## config.mk

```make
export PLATFORM = asap7
export DESIGN_NAME = fetch_pc_unit
export DESIGN_NICKNAME = d
export VERILOG_FILES = /design/src/rtl/fetch_pkg.sv /design/src/rtl/pc_next_logic.sv /design/src/rtl/fetch_pc_unit.sv
export SDC_FILE = /design/constraint.sdc
export NUM_CORES = 1
export LEC_CHECK = 0
export BUFFER_PORTS_ARGS = -buffer_cell BUFx2_ASAP7_75t_R
export CAP_MARGIN = 20
export CORE_MARGIN = 1.5
export CORE_UTILIZATION = 47
export CORNER = TC
export CTS_CLUSTER_SIZE = 25
export DETAILED_ROUTE_END_ITERATION = 16
export GPL_ROUTABILITY_DRIVEN = 0
export PLACE_DENSITY = 0.76
export SETUP_SLACK_MARGIN = 10.0
export SYNTH_ARGS = -nofsm -noshare
export SYNTH_HDL_FRONTEND = slang
export SYNTH_SLANG_ARGS = --single-unit
```

## constraint.sdc

```tcl
# times in ps, capacitances in fF
create_clock -name CLK -period 410 [get_ports CLK]
set_input_delay 61.5 -clock CLK [delete_from_list [all_inputs] [get_ports CLK]]
set_output_delay 61.5 -clock CLK [all_outputs]
set_load 3 [all_outputs]
```

## src/rtl/fetch_pkg.sv

```systemverilog
// Shared encodings for the fetch/PC unit: PCSRC selects, fetch FSM states,
// and the branch opcodes that the next-PC logic inspects.
package fetch_pkg;

  localparam logic [1:0] PCSRC_ALU    = 2'b00;
  localparam logic [1:0] PCSRC_ALUOUT = 2'b01;
  localparam logic [1:0] PCSRC_JUMP   = 2'b10;
  localparam logic [1:0] PCSRC_HOLD   = 2'b11;

  typedef enum logic {
    IDLE = 1'b0,
    WAIT = 1'b1
  } fetch_state_e;

  localparam logic [5:0]  OP_BEQ = 6'd4;
  localparam logic [5:0]  OP_BNE = 6'd5;
  localparam logic [31:0] NOP    = 32'h0000_0000;

  function automatic logic [5:0] opcode_of(input logic [31:0] instr);
    return instr[31:26];
  endfunction

endpackage

```

## src/rtl/pc_next_logic.sv

```systemverilog
// Combinational next-PC selection and PC write enable for the fetch unit.
// With BRANCH_NE_EN defined, a BNE held in IR inverts the branch condition.
module pc_next_logic
  import fetch_pkg::*;
#(
  parameter int DATA_W = 32
) (
  input  logic [DATA_W-1:0] pc,
  input  logic [DATA_W-1:0] ir,
  input  logic [DATA_W-1:0] alu_result,
  input  logic [DATA_W-1:0] alu_out,
  input  logic [1:0]        pc_src,
  input  logic              pc_write,
  input  logic              pc_write_cond,
  input  logic              zero,
  output logic              pc_we,
  output logic [DATA_W-1:0] pc_next
);

`ifdef BRANCH_NE_EN
  localparam logic BNE_EN = 1'b1;
`else
  localparam logic BNE_EN = 1'b0;
`endif

  logic is_bne_s;
  logic cond_take_s;

  always_comb begin
    is_bne_s    = (opcode_of(ir) == OP_BNE);
    cond_take_s = zero ^ (BNE_EN & is_bne_s);
    pc_we       = pc_write | (pc_write_cond & cond_take_s);
    case (pc_src)
      PCSRC_ALU:    pc_next = alu_result;
      PCSRC_ALUOUT: pc_next = alu_out;
      PCSRC_JUMP:   pc_next = {pc[DATA_W-1:28], ir[25:0], 2'b00};
      // HOLD keeps the PC even when a write is requested
      default:      pc_next = pc;
    endcase
  end

endmodule

```

## src/rtl/fetch_pc_unit.sv

```systemverilog
// Program counter, instruction register and variable-latency fetch FSM of the
// multicycle MIPS core. Optional macro BRANCH_NE_EN enables BNE branch sense.
module fetch_pc_unit
  import fetch_pkg::*;
#(
  parameter int                DATA_W   = 32,
  parameter logic [DATA_W-1:0] RESET_PC = 32'h0000_0000,
  parameter int                TIMEOUT  = 15
) (
  input  logic              CLK,
  input  logic              RESET,
  input  logic              IRWRITE,
  input  logic              PCWRITE,
  input  logic              PCWRITECOND,
  input  logic              ZERO,
  input  logic [1:0]        PCSRC,
  input  logic [DATA_W-1:0] ALU_RESULT,
  input  logic [DATA_W-1:0] ALU_OUT,
  input  logic [DATA_W-1:0] MEM_RDATA,
  input  logic              MEM_READY,
  output logic              MEM_REQ,
  output logic [DATA_W-1:0] MEM_ADDR,
  output logic [DATA_W-1:0] PC,
  output logic [DATA_W-1:0] IR,
  output logic [5:0]        OPCODE,
  output logic              FETCH_BUSY,
  output logic              FETCH_DONE,
  output logic              FETCH_ERR
);

  localparam logic [7:0] TO_LAST = 8'(TIMEOUT - 1);

  fetch_state_e      state_q, state_d;
  logic              req_q, req_d;
  logic              busy_q, busy_d;
  logic              done_q, done_d;
  logic              err_q, err_d;
  logic [7:0]        cnt_q, cnt_d;
  logic [DATA_W-1:0] addr_q, addr_d;
  logic [DATA_W-1:0] ir_q, ir_d;
  logic [DATA_W-1:0] pc_q, pc_d;
  logic              pc_we_s;
  logic [DATA_W-1:0] pc_next_s;

  pc_next_logic #(.DATA_W(DATA_W)) u_pc_next (
    .pc           (pc_q),
    .ir           (ir_q),
    .alu_result   (ALU_RESULT),
    .alu_out      (ALU_OUT),
    .pc_src       (PCSRC),
    .pc_write     (PCWRITE),
    .pc_write_cond(PCWRITECOND),
    .zero         (ZERO),
    .pc_we        (pc_we_s),
    .pc_next      (pc_next_s)
  );

  always_comb begin
    state_d = state_q;
    req_d   = req_q;
    busy_d  = busy_q;
    done_d  = 1'b0;
    err_d   = err_q;
    cnt_d   = cnt_q;
    addr_d  = addr_q;
    ir_d    = ir_q;
    pc_d    = pc_we_s ? pc_next_s : pc_q;
    case (state_q)
      IDLE: begin
        // a request coinciding with the completion pulse is dropped
        if (IRWRITE && !done_q) begin
          state_d = WAIT;
          req_d   = 1'b1;
          busy_d  = 1'b1;
          addr_d  = pc_q;
          cnt_d   = 8'd0;
        end else begin
          req_d  = 1'b0;
          busy_d = 1'b0;
        end
      end
      WAIT: begin
        if (MEM_READY || (cnt_q == TO_LAST)) begin
          ir_d    = MEM_READY ? MEM_RDATA : DATA_W'(NOP);
          err_d   = err_q | ~MEM_READY;
          done_d  = 1'b1;
          req_d   = 1'b0;
          busy_d  = 1'b0;
          addr_d  = '0;
          cnt_d   = 8'd0;
          state_d = IDLE;
        end else begin
          cnt_d = cnt_q + 8'd1;
        end
      end
      default: begin
        state_d = IDLE;
        req_d   = 1'b0;
        busy_d  = 1'b0;
        addr_d  = '0;
        cnt_d   = 8'd0;
      end
    endcase
  end

  always_ff @(posedge CLK or posedge RESET) begin
    if (RESET) begin
      state_q <= IDLE;
      req_q   <= 1'b0;
      busy_q  <= 1'b0;
      done_q  <= 1'b0;
      err_q   <= 1'b0;
      cnt_q   <= 8'd0;
      addr_q  <= '0;
      ir_q    <= '0;
      pc_q    <= RESET_PC;
    end else begin
      state_q <= state_d;
      req_q   <= req_d;
      busy_q  <= busy_d;
      done_q  <= done_d;
      err_q   <= err_d;
      cnt_q   <= cnt_d;
      addr_q  <= addr_d;
      ir_q    <= ir_d;
      pc_q    <= pc_d;
    end
  end

  assign MEM_REQ    = req_q;
  assign MEM_ADDR   = addr_q;
  assign PC         = pc_q;
  assign IR         = ir_q;
  assign OPCODE     = opcode_of(ir_q);
  assign FETCH_BUSY = busy_q;
  assign FETCH_DONE = done_q;
  assign FETCH_ERR  = err_q;

endmodule

```

## asap7_excerpts/config.mk

```make
# From asap7/config.mk (excerpt)
# A value set with ?= is a default, which the design's own settings replace.
export DONT_USE_CELLS          = *x1p*_ASAP7* *xp*_ASAP7*
export DONT_USE_CELLS          += SDF* ICG*
export MIN_ROUTING_LAYER       ?= M2
export MIN_CLK_ROUTING_LAYER   ?= M4
export MAX_ROUTING_LAYER       ?= M7
```

## asap7_excerpts/tech.lef

```lef
# From asap7/lef/asap7_tech_1x_201209.lef (excerpt)
LAYER M2
  TYPE ROUTING ;
  DIRECTION HORIZONTAL ;
  WIDTH 0.018 ;
  PITCH 0.045 0.036 ;
END M2
LAYER M3
  TYPE ROUTING ;
  DIRECTION VERTICAL ;
  PITCH 0.036 ;
  WIDTH 0.018 ;
END M3
LAYER M4
  TYPE ROUTING ;
  DIRECTION HORIZONTAL ;
  PITCH 0.048 ;
  WIDTH 0.024 ;
END M4
LAYER M5
  TYPE ROUTING ;
  DIRECTION VERTICAL ;
  PITCH 0.048 ;
  WIDTH 0.024 ;
END M5
LAYER M6
  TYPE ROUTING ;
  DIRECTION HORIZONTAL ;
  PITCH 0.064 ;
  WIDTH 0.032 ;
END M6
LAYER M7
  TYPE ROUTING ;
  DIRECTION VERTICAL ;
  PITCH 0.064 ;
  WIDTH 0.032 ;
  TYPE ROUTING ;
  DIRECTION VERTICAL ;
END M7
# From asap7/lef/asap7sc7p5t_28_R_1x_220121a.lef (excerpt)
SITE asap7sc7p5t
  CLASS CORE ;
  SIZE 0.054 BY 0.270 ;
END asap7sc7p5t
```

## asap7_excerpts/setRC.tcl

```tcl
# From asap7/setRC.tcl (excerpt)
# kohm/um and fF/um, for estimates until the routed wires are extracted.
set_layer_rc -layer M2 -resistance 4.62311E-02 -capacitance 1.84542E-01
set_layer_rc -layer M3 -resistance 3.63251E-02 -capacitance 1.53955E-01
set_layer_rc -layer M4 -resistance 2.03083E-02 -capacitance 1.89434E-01
set_layer_rc -layer M5 -resistance 1.93005E-02 -capacitance 1.71593E-01
set_layer_rc -layer M6 -resistance 1.18619E-02 -capacitance 1.76146E-01
set_layer_rc -layer M7 -resistance 1.25311E-02 -capacitance 1.47030E-01
set_wire_rc -signal -resistance 3.23151E-02 -capacitance 1.73323E-01
set_wire_rc -clock -resistance 5.13971E-02 -capacitance 1.44549E-01
```

## asap7_excerpts/cells.lib

```liberty
/* An excerpt, not the whole library; the values are those that the flow read. Cells: for some kinds
   of gate, the type with the most total area after synthesis of the first run. It also covers part
   of the worst setup path after synthesis of the first run. Delay tables are given for some arcs of
   that path, cut to the rows and columns near its slews and loads. Where several tables fit an
   arc's edges, the slowest sets its delay; tables that set no delay on this path are left out. The
   other tables are samples, cut to their first index points. All files have the units and
   conditions of the first. Other cells, attributes and tables are omitted. */
/* asap7/lib/NLDM/asap7sc7p5t_AO_RVT_TT_nldm_211120.lib.gz */
library (asap7sc7p5t_AO_RVT_TT_nldm_211120) {
  delay_model : table_lookup;
  capacitive_load_unit (1,ff);
  leakage_power_unit : "1pW";
  time_unit : "1ps";
  voltage_unit : "1V";
  nom_temperature : 25;
  nom_voltage : 0.7;
  operating_conditions (PVT_0P7V_25C) {
    process : 1;
    temperature : 25;
    voltage : 0.7;
  }
  lu_table_template (delay_template_7x7_x1) {
    variable_1 : input_net_transition;
    variable_2 : total_output_net_capacitance;
  }
  cell (AO221x1_ASAP7_75t_R) {
    area : 0.1458;
    leakage_power () {
      value : 116.07;
    }
    pin (Y) {
      direction : output;
      function : "(A1 * A2) + (B1 * B2) + (C)";
    }
    pin (A1) {
      direction : input;
      capacitance : 0.47191;
      rise_capacitance : 0.464921;
      fall_capacitance : 0.47191;
    }
    pin (A2) {
      direction : input;
      capacitance : 0.437606;
      rise_capacitance : 0.435392;
      fall_capacitance : 0.437606;
    }
    pin (B1) {
      direction : input;
      capacitance : 0.517836;
      rise_capacitance : 0.517645;
      fall_capacitance : 0.517836;
    }
    pin (B2) {
      direction : input;
      capacitance : 0.484954;
      rise_capacitance : 0.484954;
      fall_capacitance : 0.479405;
    }
    pin (C) {
      direction : input;
      capacitance : 0.481658;
      rise_capacitance : 0.475252;
      fall_capacitance : 0.481658;
    }
  }
  cell (AO32x1_ASAP7_75t_R) {
    area : 0.11664;
    pin (Y) {
      direction : output;
      function : "(A1 * A2 * A3) + (B1 * B2)";
      timing () {
        related_pin : "B2";
        timing_sense : positive_unate;
        timing_type : combinational;
        when : "(A1 * A2 * !A3 * B1)";
        cell_fall (delay_template_7x7_x1) {
          index_1 ("10, 20");
          index_2 ("0.72, 1.44");
          values ( \
            "30.1156, 33.5554", \
            "33.2229, 36.674" \
          );
        }
      }
    }
    pin (A1) {
      direction : input;
      capacitance : 0.502399;
      rise_capacitance : 0.498511;
      fall_capacitance : 0.502399;
    }
    pin (A2) {
      direction : input;
      capacitance : 0.416872;
      rise_capacitance : 0.416872;
      fall_capacitance : 0.413182;
    }
    pin (A3) {
      direction : input;
      capacitance : 0.465327;
      rise_capacitance : 0.465327;
      fall_capacitance : 0.461051;
    }
    pin (B1) {
      direction : input;
      capacitance : 0.443051;
      rise_capacitance : 0.443051;
      fall_capacitance : 0.443037;
    }
    pin (B2) {
      direction : input;
      capacitance : 0.401133;
      rise_capacitance : 0.401133;
      fall_capacitance : 0.395474;
    }
  }
}
/* asap7/lib/NLDM/asap7sc7p5t_INVBUF_RVT_TT_nldm_220122.lib.gz */
library (asap7sc7p5t_INVBUF_RVT_TT_nldm_211120) {
  lu_table_template (delay_template_7x7_x1) {
    variable_1 : input_net_transition;
    variable_2 : total_output_net_capacitance;
  }
  power_lut_template (power_template_7x7_x1) {
    variable_1 : input_transition_time;
    variable_2 : total_output_net_capacitance;
  }
  cell (BUFx6f_ASAP7_75t_R) {
    area : 0.1458;
    pin (Y) {
      direction : output;
      function : "A";
      timing () {
        related_pin : "A";
        timing_sense : positive_unate;
        timing_type : combinational;
        cell_fall (delay_template_7x7_x1) {
          index_1 ("40, 80, 160");
          index_2 ("2.88, 5.76");
          values ( \
            "27.2737, 29.6023", \
            "35.5785, 38.1133", \
            "46.8189, 49.6562" \
          );
        }
      }
    }
    pin (A) {
      direction : input;
      capacitance : 1.20287;
      rise_capacitance : 1.20169;
      fall_capacitance : 1.20287;
    }
  }
  cell (INVx1_ASAP7_75t_R) {
    area : 0.04374;
    leakage_power () {
      value : 51.1588;
    }
    pin (Y) {
      direction : output;
      function : "!A";
      internal_power () {
        related_pin : "A";
        rise_power (power_template_7x7_x1) {
          index_1 ("5, 10, 20");
          index_2 ("0.72, 1.44");
          values ( \
            "0.121576, 0.124757", \
            "0.116237, 0.119238", \
            "0.114365, 0.116262" \
          );
        }
      }
    }
    pin (A) {
      direction : input;
      capacitance : 0.619928;
      rise_capacitance : 0.619928;
      fall_capacitance : 0.619647;
    }
  }
}
/* asap7/lib/NLDM/asap7sc7p5t_OA_RVT_TT_nldm_211120.lib.gz */
library (asap7sc7p5t_OA_RVT_TT_nldm_211120) {
  lu_table_template (delay_template_7x7_x1) {
    variable_1 : input_net_transition;
    variable_2 : total_output_net_capacitance;
  }
  cell (OAI21x1_ASAP7_75t_R) {
    area : 0.11664;
    pin (Y) {
      direction : output;
      function : "(!A1 * !A2) + (!B)";
      timing () {
        related_pin : "A2";
        timing_sense : negative_unate;
        timing_type : combinational;
        cell_fall (delay_template_7x7_x1) {
          index_1 ("20, 40");
          index_2 ("5.76, 11.52, 23.04");
          values ( \
            "26.0543, 42.4635, 75.1129", \
            "30.9006, 47.2554, 79.7916" \
          );
        }
      }
    }
    pin (A1) {
      direction : input;
      capacitance : 1.1124;
      rise_capacitance : 1.1124;
      fall_capacitance : 1.09705;
    }
    pin (A2) {
      direction : input;
      capacitance : 0.952497;
      rise_capacitance : 0.952497;
      fall_capacitance : 0.952422;
    }
    pin (B) {
      direction : input;
      capacitance : 1.25069;
      rise_capacitance : 1.24855;
      fall_capacitance : 1.25069;
    }
  }
  cell (OAI22x1_ASAP7_75t_R) {
    area : 0.1458;
    leakage_power () {
      value : 175.944;
    }
    pin (Y) {
      direction : output;
      function : "(!A1 * !A2) + (!B1 * !B2)";
    }
    pin (A1) {
      direction : input;
      capacitance : 1.07027;
      rise_capacitance : 1.05422;
      fall_capacitance : 1.07027;
    }
    pin (A2) {
      direction : input;
      capacitance : 1.2082;
      rise_capacitance : 1.2082;
      fall_capacitance : 1.20629;
    }
    pin (B1) {
      direction : input;
      capacitance : 0.978748;
      rise_capacitance : 0.977069;
      fall_capacitance : 0.978748;
    }
    pin (B2) {
      direction : input;
      capacitance : 1.12179;
      rise_capacitance : 1.12179;
      fall_capacitance : 1.1063;
    }
  }
}
/* asap7/lib/NLDM/asap7sc7p5t_SEQ_RVT_TT_nldm_220123.lib */
library (asap7sc7p5t_SEQ_RVT_TT_nldm_220123) {
  lu_table_template (delay_template_7x7) {
    variable_1 : input_net_transition;
    variable_2 : total_output_net_capacitance;
  }
  power_lut_template (passive_power_template_7x1) {
    variable_1 : input_transition_time;
  }
  cell (DFFASRHQNx1_ASAP7_75t_R) {
    area : 0.37908;
    leakage_power () {
      value : 288.555;
    }
    pin (QN) {
      direction : output;
      function : "IQN";
      timing () {
        related_pin : "CLK";
        timing_sense : non_unate;
        timing_type : rising_edge;
        cell_rise (delay_template_7x7) {
          index_1 ("5, 10");
          index_2 ("1.44, 2.88");
          values ( \
            "56.4726, 65.0016", \
            "58.1956, 66.7304" \
          );
        }
      }
    }
    pin (CLK) {
      direction : input;
      capacitance : 0.462899;
      rise_capacitance : 0.462899;
      fall_capacitance : 0.461096;
      internal_power () {
        when : "(!D * !RESETN * !SETN * !QN)";
        rise_power (passive_power_template_7x1) {
          index_1 ("5, 10, 20");
          values ( \
            "0.267014, 0.264108, 0.259228" \
          );
        }
      }
    }
    pin (D) {
      direction : input;
      capacitance : 0.561679;
      rise_capacitance : 0.561679;
      fall_capacitance : 0.558755;
    }
    pin (RESETN) {
      direction : input;
      capacitance : 0.73979;
      rise_capacitance : 0.73979;
      fall_capacitance : 0.737324;
    }
    pin (SETN) {
      direction : input;
      capacitance : 1.07945;
      rise_capacitance : 1.07724;
      fall_capacitance : 1.07945;
    }
    ff (IQN,IQNN) {
      clear : "!SETN";
      clocked_on : "CLK";
      next_state : "!D";
      preset : "!RESETN";
    }
  }
}
/* asap7/lib/NLDM/asap7sc7p5t_SIMPLE_RVT_TT_nldm_211120.lib.gz */
library (asap7sc7p5t_SIMPLE_RVT_TT_nldm_211120) {
  lu_table_template (delay_template_7x7_x1) {
    variable_1 : input_net_transition;
    variable_2 : total_output_net_capacitance;
  }
  cell (AND4x1_ASAP7_75t_R) {
    area : 0.10206;
    pin (Y) {
      direction : output;
      function : "(A * B * C * D)";
      timing () {
        related_pin : "B";
        timing_sense : positive_unate;
        timing_type : combinational;
        cell_rise (delay_template_7x7_x1) {
          index_1 ("20, 40");
          index_2 ("0.72, 1.44");
          values ( \
            "31.2459, 35.3909", \
            "35.6354, 39.8292" \
          );
        }
      }
    }
    pin (A) {
      direction : input;
      capacitance : 0.59462;
      rise_capacitance : 0.593463;
      fall_capacitance : 0.59462;
    }
    pin (B) {
      direction : input;
      capacitance : 0.552521;
      rise_capacitance : 0.552521;
      fall_capacitance : 0.541169;
    }
    pin (C) {
      direction : input;
      capacitance : 0.549304;
      rise_capacitance : 0.549304;
      fall_capacitance : 0.53609;
    }
    pin (D) {
      direction : input;
      capacitance : 0.567779;
      rise_capacitance : 0.567779;
      fall_capacitance : 0.554802;
    }
  }
  cell (AND5x2_ASAP7_75t_R) {
    area : 0.2916;
    pin (Y) {
      direction : output;
      function : "(A * B * C * D * E)";
      timing () {
        related_pin : "E";
        timing_sense : positive_unate;
        timing_type : combinational;
        cell_rise (delay_template_7x7_x1) {
          index_1 ("5, 10, 20");
          index_2 ("5.76, 11.52, 23.04");
          values ( \
            "49.6507, 62.7399, 86.5214", \
            "50.8171, 63.9418, 87.6989", \
            "52.7088, 65.8344, 89.598" \
          );
        }
      }
    }
    pin (A) {
      direction : input;
      capacitance : 0.997415;
      rise_capacitance : 0.99156;
      fall_capacitance : 0.997415;
    }
    pin (B) {
      direction : input;
      capacitance : 0.948971;
      rise_capacitance : 0.948971;
      fall_capacitance : 0.914831;
    }
    pin (C) {
      direction : input;
      capacitance : 0.977818;
      rise_capacitance : 0.977818;
      fall_capacitance : 0.94302;
    }
    pin (D) {
      direction : input;
      capacitance : 0.947618;
      rise_capacitance : 0.947618;
      fall_capacitance : 0.90668;
    }
    pin (E) {
      direction : input;
      capacitance : 0.934934;
      rise_capacitance : 0.934934;
      fall_capacitance : 0.895598;
    }
  }
}
```

Cells and area after synthesis of the first run, for the excerpt's cell types
{ "synth_cells_by_type": {"columns": ["cell", "n", "area_um2"], "rows": [
  ["DFFASRHQNx1", 108, 40.941],
  ["INVx1", 136, 5.949],
  ["OAI22x1", 33, 4.811],
  ["AO221x1", 28, 4.082],
  ["AO32x1", 33, 3.849],
  ["OAI21x1", 28, 3.266],
  ["BUFx6f", 4, 0.583],
  ["AND5x2", 1, 0.292],
  ["AND4x1", 1, 0.102],
  ["other types (19)", 163, 14.915],
  ["all cells", 535, 78.790]
]} }

Slew, load and delay along the worst setup path after synthesis of the first run
OpenSTA, ideal clock, no wires.
{ "synth_launch": {"kind": "register to register", "launch_clock_arrival_ps": 0.0} }
{ "synth_arcs": {"columns": ["cell", "arc", "edge_in_out", "input_transition_ps", "fanout", "output_load_fF", "cell_delay_ps", "out_arrival_ps"], "rows": [
  ["DFFASRHQNx1", "CLK -> QN", "rise -> rise", 0.0, 4, 2.73, 62.4, 62.4],
  ["AND4x1", "B -> Y", "rise -> rise", 38.0, 1, 0.93, 36.4, 98.8],
  ["AND5x2", "E -> Y", "rise -> rise", 17.0, 8, 6.20, 53.1, 152.0],
  ["OAI21x1", "A2 -> Y", "rise -> fall", 37.0, 9, 6.27, 31.6, 183.6],
  ["BUFx6f", "A -> Y", "fall -> fall", 46.5, 10, 5.24, 30.6, 214.1],
  ["AO32x1", "B2 -> Y", "fall -> fall", 12.0, 1, 0.56, 30.0, 244.1]
]} }
{ "synth_path_end": {"t_arrival_ps": 244.1, "required_time_ps": 401.3, "path_slack_ps": 157.2} }

==> results of run 1 <==
==> logic make-up after synthesis <==
group / Yosys count / share of synthesized area [%]
other: 1 / 0.0555
buffers and inverters: 176 / 12.3
AND/OR/NAND/NOR: 98 / 11.3
AO/OA/AOI/OAI: 151 / 24.1
XOR/XNOR: 1 / 0.204
flip-flops: 108 / 52.0
==> metal layers <==
layer  vias to the layer above  track usage (%)  wire (microns)
M7                           -                0               0
M6                           0                0               0
M5                           0             4.90             172
M4                         138             4.71             296
M3                         521             17.6             894
M2                        3265             19.9             648
M1                        2255                -               -
==> sequential cells by signal, summed over array words and instances, names as in the netlist <==
name        cells
MEM_ADDR       32
FETCH_BUSY      1
FETCH_ERR       1
PC             32
cnt_q           8
IR             32
state_q         1
FETCH_DONE      1
==> final timing paths <==
check | cells past startpoint | from | slack [ps] | end
hold / removal | 2 | MEM_RDATA[9] | 13 | IR[9]
hold reg to reg | 1 | PC[3] | 52 | MEM_ADDR[3]
setup reg to reg | 5 | cnt_q[1] | 103 | MEM_ADDR[15]
max in group asynchronous | 3 | RESET | 271 | MEM_ADDR[4]
setup / recovery | 5 | cnt_q[1] | 103 | MEM_ADDR[15]
min in group asynchronous | 2 | RESET | 18 | IR[2]
==> stage by stage <==
step	hold slack (ps)	power [uW]	instances	utilization, %	setup slack, ps
2_1_floorplan	53.7	779	642	-	60.5
3_3_place_gp	55.4	905	917	60.4	109
4_1_cts	11.0	1080	933	61.6	103
3_5_place_dp	56.6	912	917	60.4	105
5_1_grt	7.29	1120	933	61.6	93.8
6_report	13.1	1080	933	61.6	103
==> worst reg2reg max path, stage delays in order, from the launching register on <==
cell	delay, ps
DFFASRHQNx1	76
INVx1	34
AND5x2	59
OA21x2	57
BUFx3	51
OAI22x1	24
==> cell usage after synthesis (2+ instances only) <==
library cell	count
OAI21x1	28
OA21x2	8
INVx1	136
AND2x2	11
DFFASRHQNx1	108
AO221x1	28
BUFx2	32
OAI22x1	33
OR3x1	5
AND3x1	6
NAND2x1	33
NOR2x1	31
OR2x2	6
BUFx6f	4
AO21x1	16
OR4x1	2
AOI211x1	3
BUFx12f	3
AO32x1	33
==> area by class of cell <==
type / instances / area [sq um]
clock buffers: 12 / 1.47
repair buffers: 220 / 16.4
inverters: 137 / 6.04
flip-flops and latches: 108 / 40.9
multi-input cells: 250 / 28.1
tie cells: 108 / 4.72
well taps: 94 / 2.74
clock inverters: 4 / 0.365
fillers: 842 / 63.0
==> power by group through the flow <==
| stage | combinational (uW) | sequential [uW] | clock, uW |
|---|---|---|---|
| 2_1_floorplan | 346 | 433 | 0 |
| 3_5_place_dp | 469 | 443 | 0 |
| 6_report | 467 | 433 | 176 |
| 3_3_place_gp | 465 | 440 | 0 |
| 4_1_cts | 471 | 433 | 178 |
| 5_1_grt | 492 | 438 | 186 |
==> results.md, run 1 <==
- Die area: 254 sq um
- Distinct cells, synth: 28
- Register area share after synthesis: 52.0%
- Worst slew pin tran: 194 ps
- Crit end category: flip-flop
- Finished layout cell area: 101 sq um
- Synth area leaders: DFFASRHQNx1 (52%), INVx1 (7.5%), OAI22x1 (6.1%), AO221x1 (5.2%), AO32x1 (4.9%)
- Diodes inserted: 0
- Critical path's largest stage delay: 76 ps
- CTS tree: done
- Static leakage: 0.0609 uW
- Final hold violation count: 0
- Slowest cell on crit path: DFFASRHQNx1
- WP data required: 470 ps
- ANT nets after route: 0
- Net load switching power: 448 uW
- Worst Setup Start Kind: flip-flop
- FP Rows: 47
- Hpwl dp: 1540 microns
- Clock Path Buffers: 2
- Main synth FF type: DFFASRHQNx1
- DRC: 0
- Clk sink count: 108
- Warnings, synthesis: 1
- Post-CTS Hold Fix Bufs: 0
- Clock transition at path regs: 32 ps
- Wirelength, routed: 2010 microns
- Hold Crit Class: input port to flip-flop
- First drt pass iteration count: 4
- Pwr/cell area: 10700 nW/um^2
- Crit path cell chain: INVx1, AND5x2, OA21x2, BUFx3, OAI22x1
- CP bufs+invs: 2
- Via-to-Cell Ratio: 6.62
- Slew headroom: 39.3%
- Peak supply drop: 2.65 mV
- Aggregate global routing overflow: 0
- Die width: 15.9 microns
- Worst Path Max Fanout: 12
- Core ar.: 164 sq um
- Syn Inst Count: 535
- First-pass GRT wire length: 3030 microns
- Top cell type's share of synthesized area: 52.0%
- Critical path type: flip-flop to flip-flop
- Post-layout min period: 307 ps
- Tcrit/Tclk final: 75.0%
- Largest area contributor in the netlist: DFFASRHQNx1
- Mapped cell area: 78.8 sq um
- TritonCTS Buffers: 9
- Unrepaired setup endpoints after global routing: false
- Most common cell after layout, fill and taps aside: BUFx2
- Area delta synth->final: 27.9%
- Vias in the first global route: 5877
- Fin Setup TNS: 0 ps
- Largest net degree at the start of global routing: 57
- CTS resizes: 0
- Maxcap violations: 0
- Fin Clk Skew: 5.97 ps
- Int Power: 628 uW
- Status: completed
- Initial core utilization: 48.1%
- Switch share: 41.6%
- Drt initial violations: 219
- Worst path top cell family by delay: buffers and inverters
- Vias: 6179
- Clk pwr share: 16.4%
- # IOs: 211
- Final setup viols: 0
- Synthesized flop and latch total: 108
- Arr. time, crit path: 367 ps
- Seq pwr share: 40.2%
- Total GRT Usage: 9.52%
- Root buf cell: BUFx4
- Clock Latency Late Sink: 68 ps
- Drt wl/cell: 2.16 microns
- Commonest non-fill, non-tap cells in the layout: BUFx2 (210), INVx1 (135), DFFASRHQNx1 (108), TIEHIx1 (108)
- H-tree levels: 3
- Comb power frac: 43.4%
- Share of layout cells above drive strength 1: 31.7%
- Placement Cell Area: 99.0 sq um
- Port Buffers: 210
- Achievable frequency: 3250 MHz
- Ys async rst share: 100%
- Avg Cell Area, Syn: 0.147 sq um
- Post-CTS setup buffer count: 0
- Final #Nets: 939
- Final Slew Violations: 0
- Die Ht: 15.9 microns
(Power assumes the default switching activity.)
==> run 2: changes to the inputs <==
- PLACE_DENSITY: 0.76 -> 0.79
- clock period: 410 -> 255 ps (I/O delays scaled with it)
==> run 2 against run 1 <==
  * Via count rose by 3.9%
  * Clock power rose by 63%
  * Combinational power rose by 69%
==> results.md, run 2 (same netlist as run 1, synthesis figures left out) <==
- H-tree levels: 3
- Final #Nets: 992
- Peak supply drop: 4.79 mV
- Tcrit/Tclk final: 95.5%
- First-pass GRT wire length: 3120 microns
- Worst slew pin tran: 108 ps
- Wirelength, routed: 2050 microns
- Area delta synth->final: 34.0%
- Vias in the first global route: 6064
- Int Power: 1030 uW
- Pwr/cell area: 16700 nW/um^2
- Clock transition at path regs: 32 ps
- Vias: 6417
- Comb power frac: 44.5%
- Share of layout cells above drive strength 1: 35.9%
- Final hold violation count: 0
- M3 wire len: 947 microns
- Most common cell after layout, fill and taps aside: BUFx2
- Drt initial violations: 214
- Maxcap violations: 0
- Switch share: 41.9%
- Unrepaired setup endpoints after global routing: true
- Diodes inserted: 0
- Commonest non-fill, non-tap cells in the layout: BUFx2 (244), INVx1 (134), DFFASRHQNx1 (108), TIEHIx1 (108)
- Tot Pwr: 1770 uW
- Routed M4 length: 273 microns
- Die area: 254 sq um
- Seq pwr share: 39.2%
- Initial core utilization: 48.1%
- Port Buffers: 210
- CP bufs+invs: 2
- Clk pwr share: 16.2%
- Routed M2 length: 663 microns
- Clock Path Buffers: 2
- TritonCTS Buffers: 9
- RR Startpoint: cnt_q[2]
- Static leakage: 0.0669 uW
- Die width: 15.9 microns
- Root buf cell: BUFx4
- Clk sink count: 108
- Total GRT Usage: 9.75%
- Slowest cell on crit path: DFFASRHQNx1
- WP data required: 319 ps
- Critical path type: flip-flop to flip-flop
- Achievable frequency: 4110 MHz
- Hpwl dp: 1540 microns
- DRC: 0
- FP Rows: 47
- Final Slew Violations: 0
- Via-to-Cell Ratio: 6.51
- Aggregate global routing overflow: 0
- Net load switching power: 740 uW
- Worst Setup Start Kind: flip-flop
- Min-Delay Startpoint: ALU_RESULT[6]
- CTS tree: done
- Critical Path Source: cnt_q[2]
- Clock Latency Late Sink: 68 ps
- Worst Path Max Fanout: 18
- Die Ht: 15.9 microns
- Slew headroom: 66.2%
- Arr. time, crit path: 307 ps
- Final setup viols: 0
- Largest net degree at the start of global routing: 49
- ANT nets after route: 0
- First drt pass iteration count: 4
- Core ar.: 164 sq um
- Seq. cell area: 40.9 sq um
- Multi-input logic area: 28.1 sq um
- Status: completed
- Fin Clk Skew: 5.03 ps
- Critical path's largest stage delay: 72 ps
- Worst path top cell family by delay: flip-flops
- Crit path cell chain: INVx1, AND5x2, OAI21x1, BUFx4f, AO32x1
- Crit end category: flip-flop
- Hold Crit Class: input port to flip-flop
- Fin Setup TNS: 0 ps
- Post-layout min period: 243 ps
- # fillers: 854
- # IOs: 211
- Drt wl/cell: 2.08 microns
## run 2: changes by cell type in the layout (fill, tap and decap cells not counted), sizes merged
cell,previous run,this run
CKINVDC,0,1
BUF,232,284
## run 2: worst paths after layout
path | end | slack (ps) | depth (start not counted)
max | IR[10] | 12 | 5
min | PC[6] | 4 | 4
min reg2reg | MEM_ADDR[31] | 51 | 1
min in group asynchronous | IR[8] | 13 | 4
max in group asynchronous | MEM_ADDR[20] | 149 | 5
max reg2reg | IR[10] | 12 | 5
## run 2: worst reg2reg max path, stage delays in order (launching register included)
cell	delay, ps
DFFASRHQNx1	72
INVx1	24
AND5x2	52
OAI21x1	16
BUFx4f	32
AO32x1	44
## run 2: layout make-up
cell class | instances | share of cell area (%)
Clock buffer | 11 | 1.26
Clock inverter | 5 | 0.677
Inverter | 137 | 5.73
Multi-Input combinational cell | 250 | 26.6
Sequential cell | 108 | 38.8
Tap cell | 94 | 2.60
Tie cell | 108 | 4.47
Timing Repair Buffer | 273 | 19.9
## run 2: timing repair
action	CTS	global route
setup buffers	4	4
endpoints found under the hold margin	55	0
setup endpoints to repair	60	67
pin swaps	0	1
resized for setup	3	2
hold buffers	34	0
## run 2: layer usage
layer	share of wire [%]	global-route usage, %	vias up
M7	0	0	-
M5	8.2	4.70	0
M1	-	-	2361
M6	0	0	0
M3	46	18.8	492
M4	13	4.18	143
M2	32	20.4	3421
## run 2: stage by stage
stage                     std cells  hold WS, ps  util, %  worst slack (ps)  area, sq um
after floorplan                 642         49.2        -              10.1         83.5
after global placement          928         55.8     61.2              14.3          100
after detailed placement        928         56.7     61.2              10.0          100
after CTS                       982         1.70     64.2              9.81          105
after global routing            986        0.855     64.5              4.98          106
final                           986         3.71     64.5              11.6          106
## run 2: power by group through the flow
| stage | registers, uW | logic (uW) | clock network (uW) |
|---|---|---|---|
| 6_report | 694 | 787 | 287 |
| 5_1_grt | 702 | 825 | 303 |
| 4_1_cts | 694 | 784 | 289 |
| 3_5_place_dp | 709 | 767 | 0 |
| 3_3_place_gp | 706 | 761 | 0 |
| 2_1_floorplan | 695 | 557 | 0 |
==> run 3: changes to the inputs <==
- CTS_BUF_LIST: default -> BUFx8_ASAP7_75t_R BUFx16f_ASAP7_75t_R
==> run 3 against run 2 <==
  * Clock skew down 1.1 ps
  * Combinational power down 0.9%
  * Register-to-register slack about the same
  * Sequential power about the same
  * Routed wire length down 2.5%
  * Non-clock buffer count down 32
  * Setup slack about the same
  * Maximum frequency about the same
  * Critical endpoint is now MEM_ADDR[15]
  * Largest power group unchanged
  * Highest routed layer unchanged
==> results.md, run 3 (same netlist as run 1, synthesis figures left out) <==
- Vias in the first global route: 5877
- Slew headroom: 65.6%
- Unrepaired setup endpoints after global routing: false
- Total GRT Usage: 9.46%
- Clock Latency Late Sink: 56 ps
- Peak supply drop: 5.55 mV
- Status: completed
- Largest net degree at the start of global routing: 49
- Final setup viols: 0
- Wirelength, routed: 2000 microns
- Hold Crit Class: input port to flip-flop
- ANT nets after route: 0
- Aggregate global routing overflow: 0
- Tcrit/Tclk final: 95.5%
- Initial core utilization: 48.1%
- FP Rows: 47
- Clk sink count: 108
- Post-layout min period: 243 ps
- Hpwl dp: 1540 microns
- Pwr/cell area: 17300 nW/um^2
- Critical path type: flip-flop to flip-flop
- Drt wl/cell: 2.10 microns
- CTS tree: done
- Core ar.: 164 sq um
- Achievable frequency: 4110 MHz
- First-pass GRT wire length: 3020 microns
- Clock transition at path regs: 21 ps
- H-tree levels: 3
- Vias: 6345
- Final Slew Violations: 0
- Die width: 15.9 microns
- Arr. time, crit path: 291 ps
- Fin Setup TNS: 0 ps
- # fillers: 869
- Worst Path Max Fanout: 22
- DRC: 0
- Crit end category: flip-flop
- Port Buffers: 210
- Final hold violation count: 0
- Placement Cell Area: 100 sq um
- Worst slew pin tran: 110 ps
- First drt pass iteration count: 4
- Diodes inserted: 0
- Maxcap violations: 0
- Area delta synth->final: 31.6%
- TritonCTS Buffers: 9
- Worst Setup Start Kind: flip-flop
- Commonest non-fill, non-tap cells in the layout: BUFx2 (211), INVx1 (133), DFFASRHQNx1 (108), TIEHIx1 (108)
- Root buf cell: BUFx8
- Static leakage: 0.0656 uW
- # IOs: 211
- Fin util: 63.3%
- Die area: 254 sq um
- Drt initial violations: 188
- Final #Nets: 960
- Tot Pwr: 1790 uW
- Most common cell after layout, fill and taps aside: BUFx2
- Finished layout cell area: 104 sq um
- Via-to-Cell Ratio: 6.65
- Die Ht: 15.9 microns
- WP data required: 303 ps
- Share of layout cells above drive strength 1: 33.6%
- Clock Path Buffers: 2
- Fin Clk Skew: 3.94 ps
-- run 3: cell types whose count changed in the layout (fill, tap and decap cells not counted), sizes merged --
cell	change
BUF	-34
INV	+2
-- run 3: area by class of cell --
| type | instances | area, sq um | area share (%) |
|---|---|---|---|
| Sequential cell | 108 | 40.9 | 39.5 |
| Clock inverter | 7 | 0.831 | 0.801 |
| Tap cell | 94 | 2.74 | 2.64 |
| Clock buffer | 9 | 1.57 | 1.52 |
| Tie cell | 108 | 4.72 | 4.55 |
| Inverter | 137 | 6.07 | 5.85 |
| Multi-Input combinational cell | 250 | 28.1 | 27.1 |
| Timing Repair Buffer | 241 | 18.7 | 18.1 |
-- run 3: final timing paths --
kind                          startpoint      endpoint  slack (ps)  depth (start not counted)
min                        MEM_RDATA[25]        IR[25]           5                          2
min in group asynchronous          RESET         IR[8]          12                          3
max                             cnt_q[2]  MEM_ADDR[15]          12                          5
min reg2reg                       PC[31]  MEM_ADDR[31]          53                          1
max in group asynchronous          RESET      cnt_q[5]         159                          4
max reg2reg                     cnt_q[2]  MEM_ADDR[15]          12                          5
-- run 3: repair_timing --
action	4_1_cts	5_1_grt
hold buffers	1	0
gates resized for setup	3	6
setup buffers	4	5
endpoints found under the setup margin	50	55
hold endpoints to repair	23	0
pin swaps	0	1
-- run 3: critical path, stage by stage, from the launching register on --
cell         delay (ps)
DFFASRHQNx1          69
INVx1                24
AND5x2               53
OA21x2               35
BUFx12f              26
OAI22x1              18
-- run 3: per-layer routing --
metal	wire (microns)	share of wire, %	global-route usage (%)
M4	274	14	4.46
M6	0	0	0
M3	923	46	17.9
M7	0	0	0
M2	651	33	19.9
M5	153	7.6	4.41
-- run 3: stage by stage --
step,setup slack (ps),cells,hold slack [ps]
global placement,14.3,928,55.8
detailed placement,10.0,928,56.7
CTS,11.6,949,2.90
finish,11.6,954,4.80
global route,6.61,954,2.01
floorplan,10.1,642,49.2
-- run 3: report_power, final --
group / internal (uW) / switching [uW] / total (uW)
sequential: 605 / 90.4 / 695
clock: 135 / 180 / 315
combinational: 312 / 468 / 780
total: 1050 / 738 / 1790
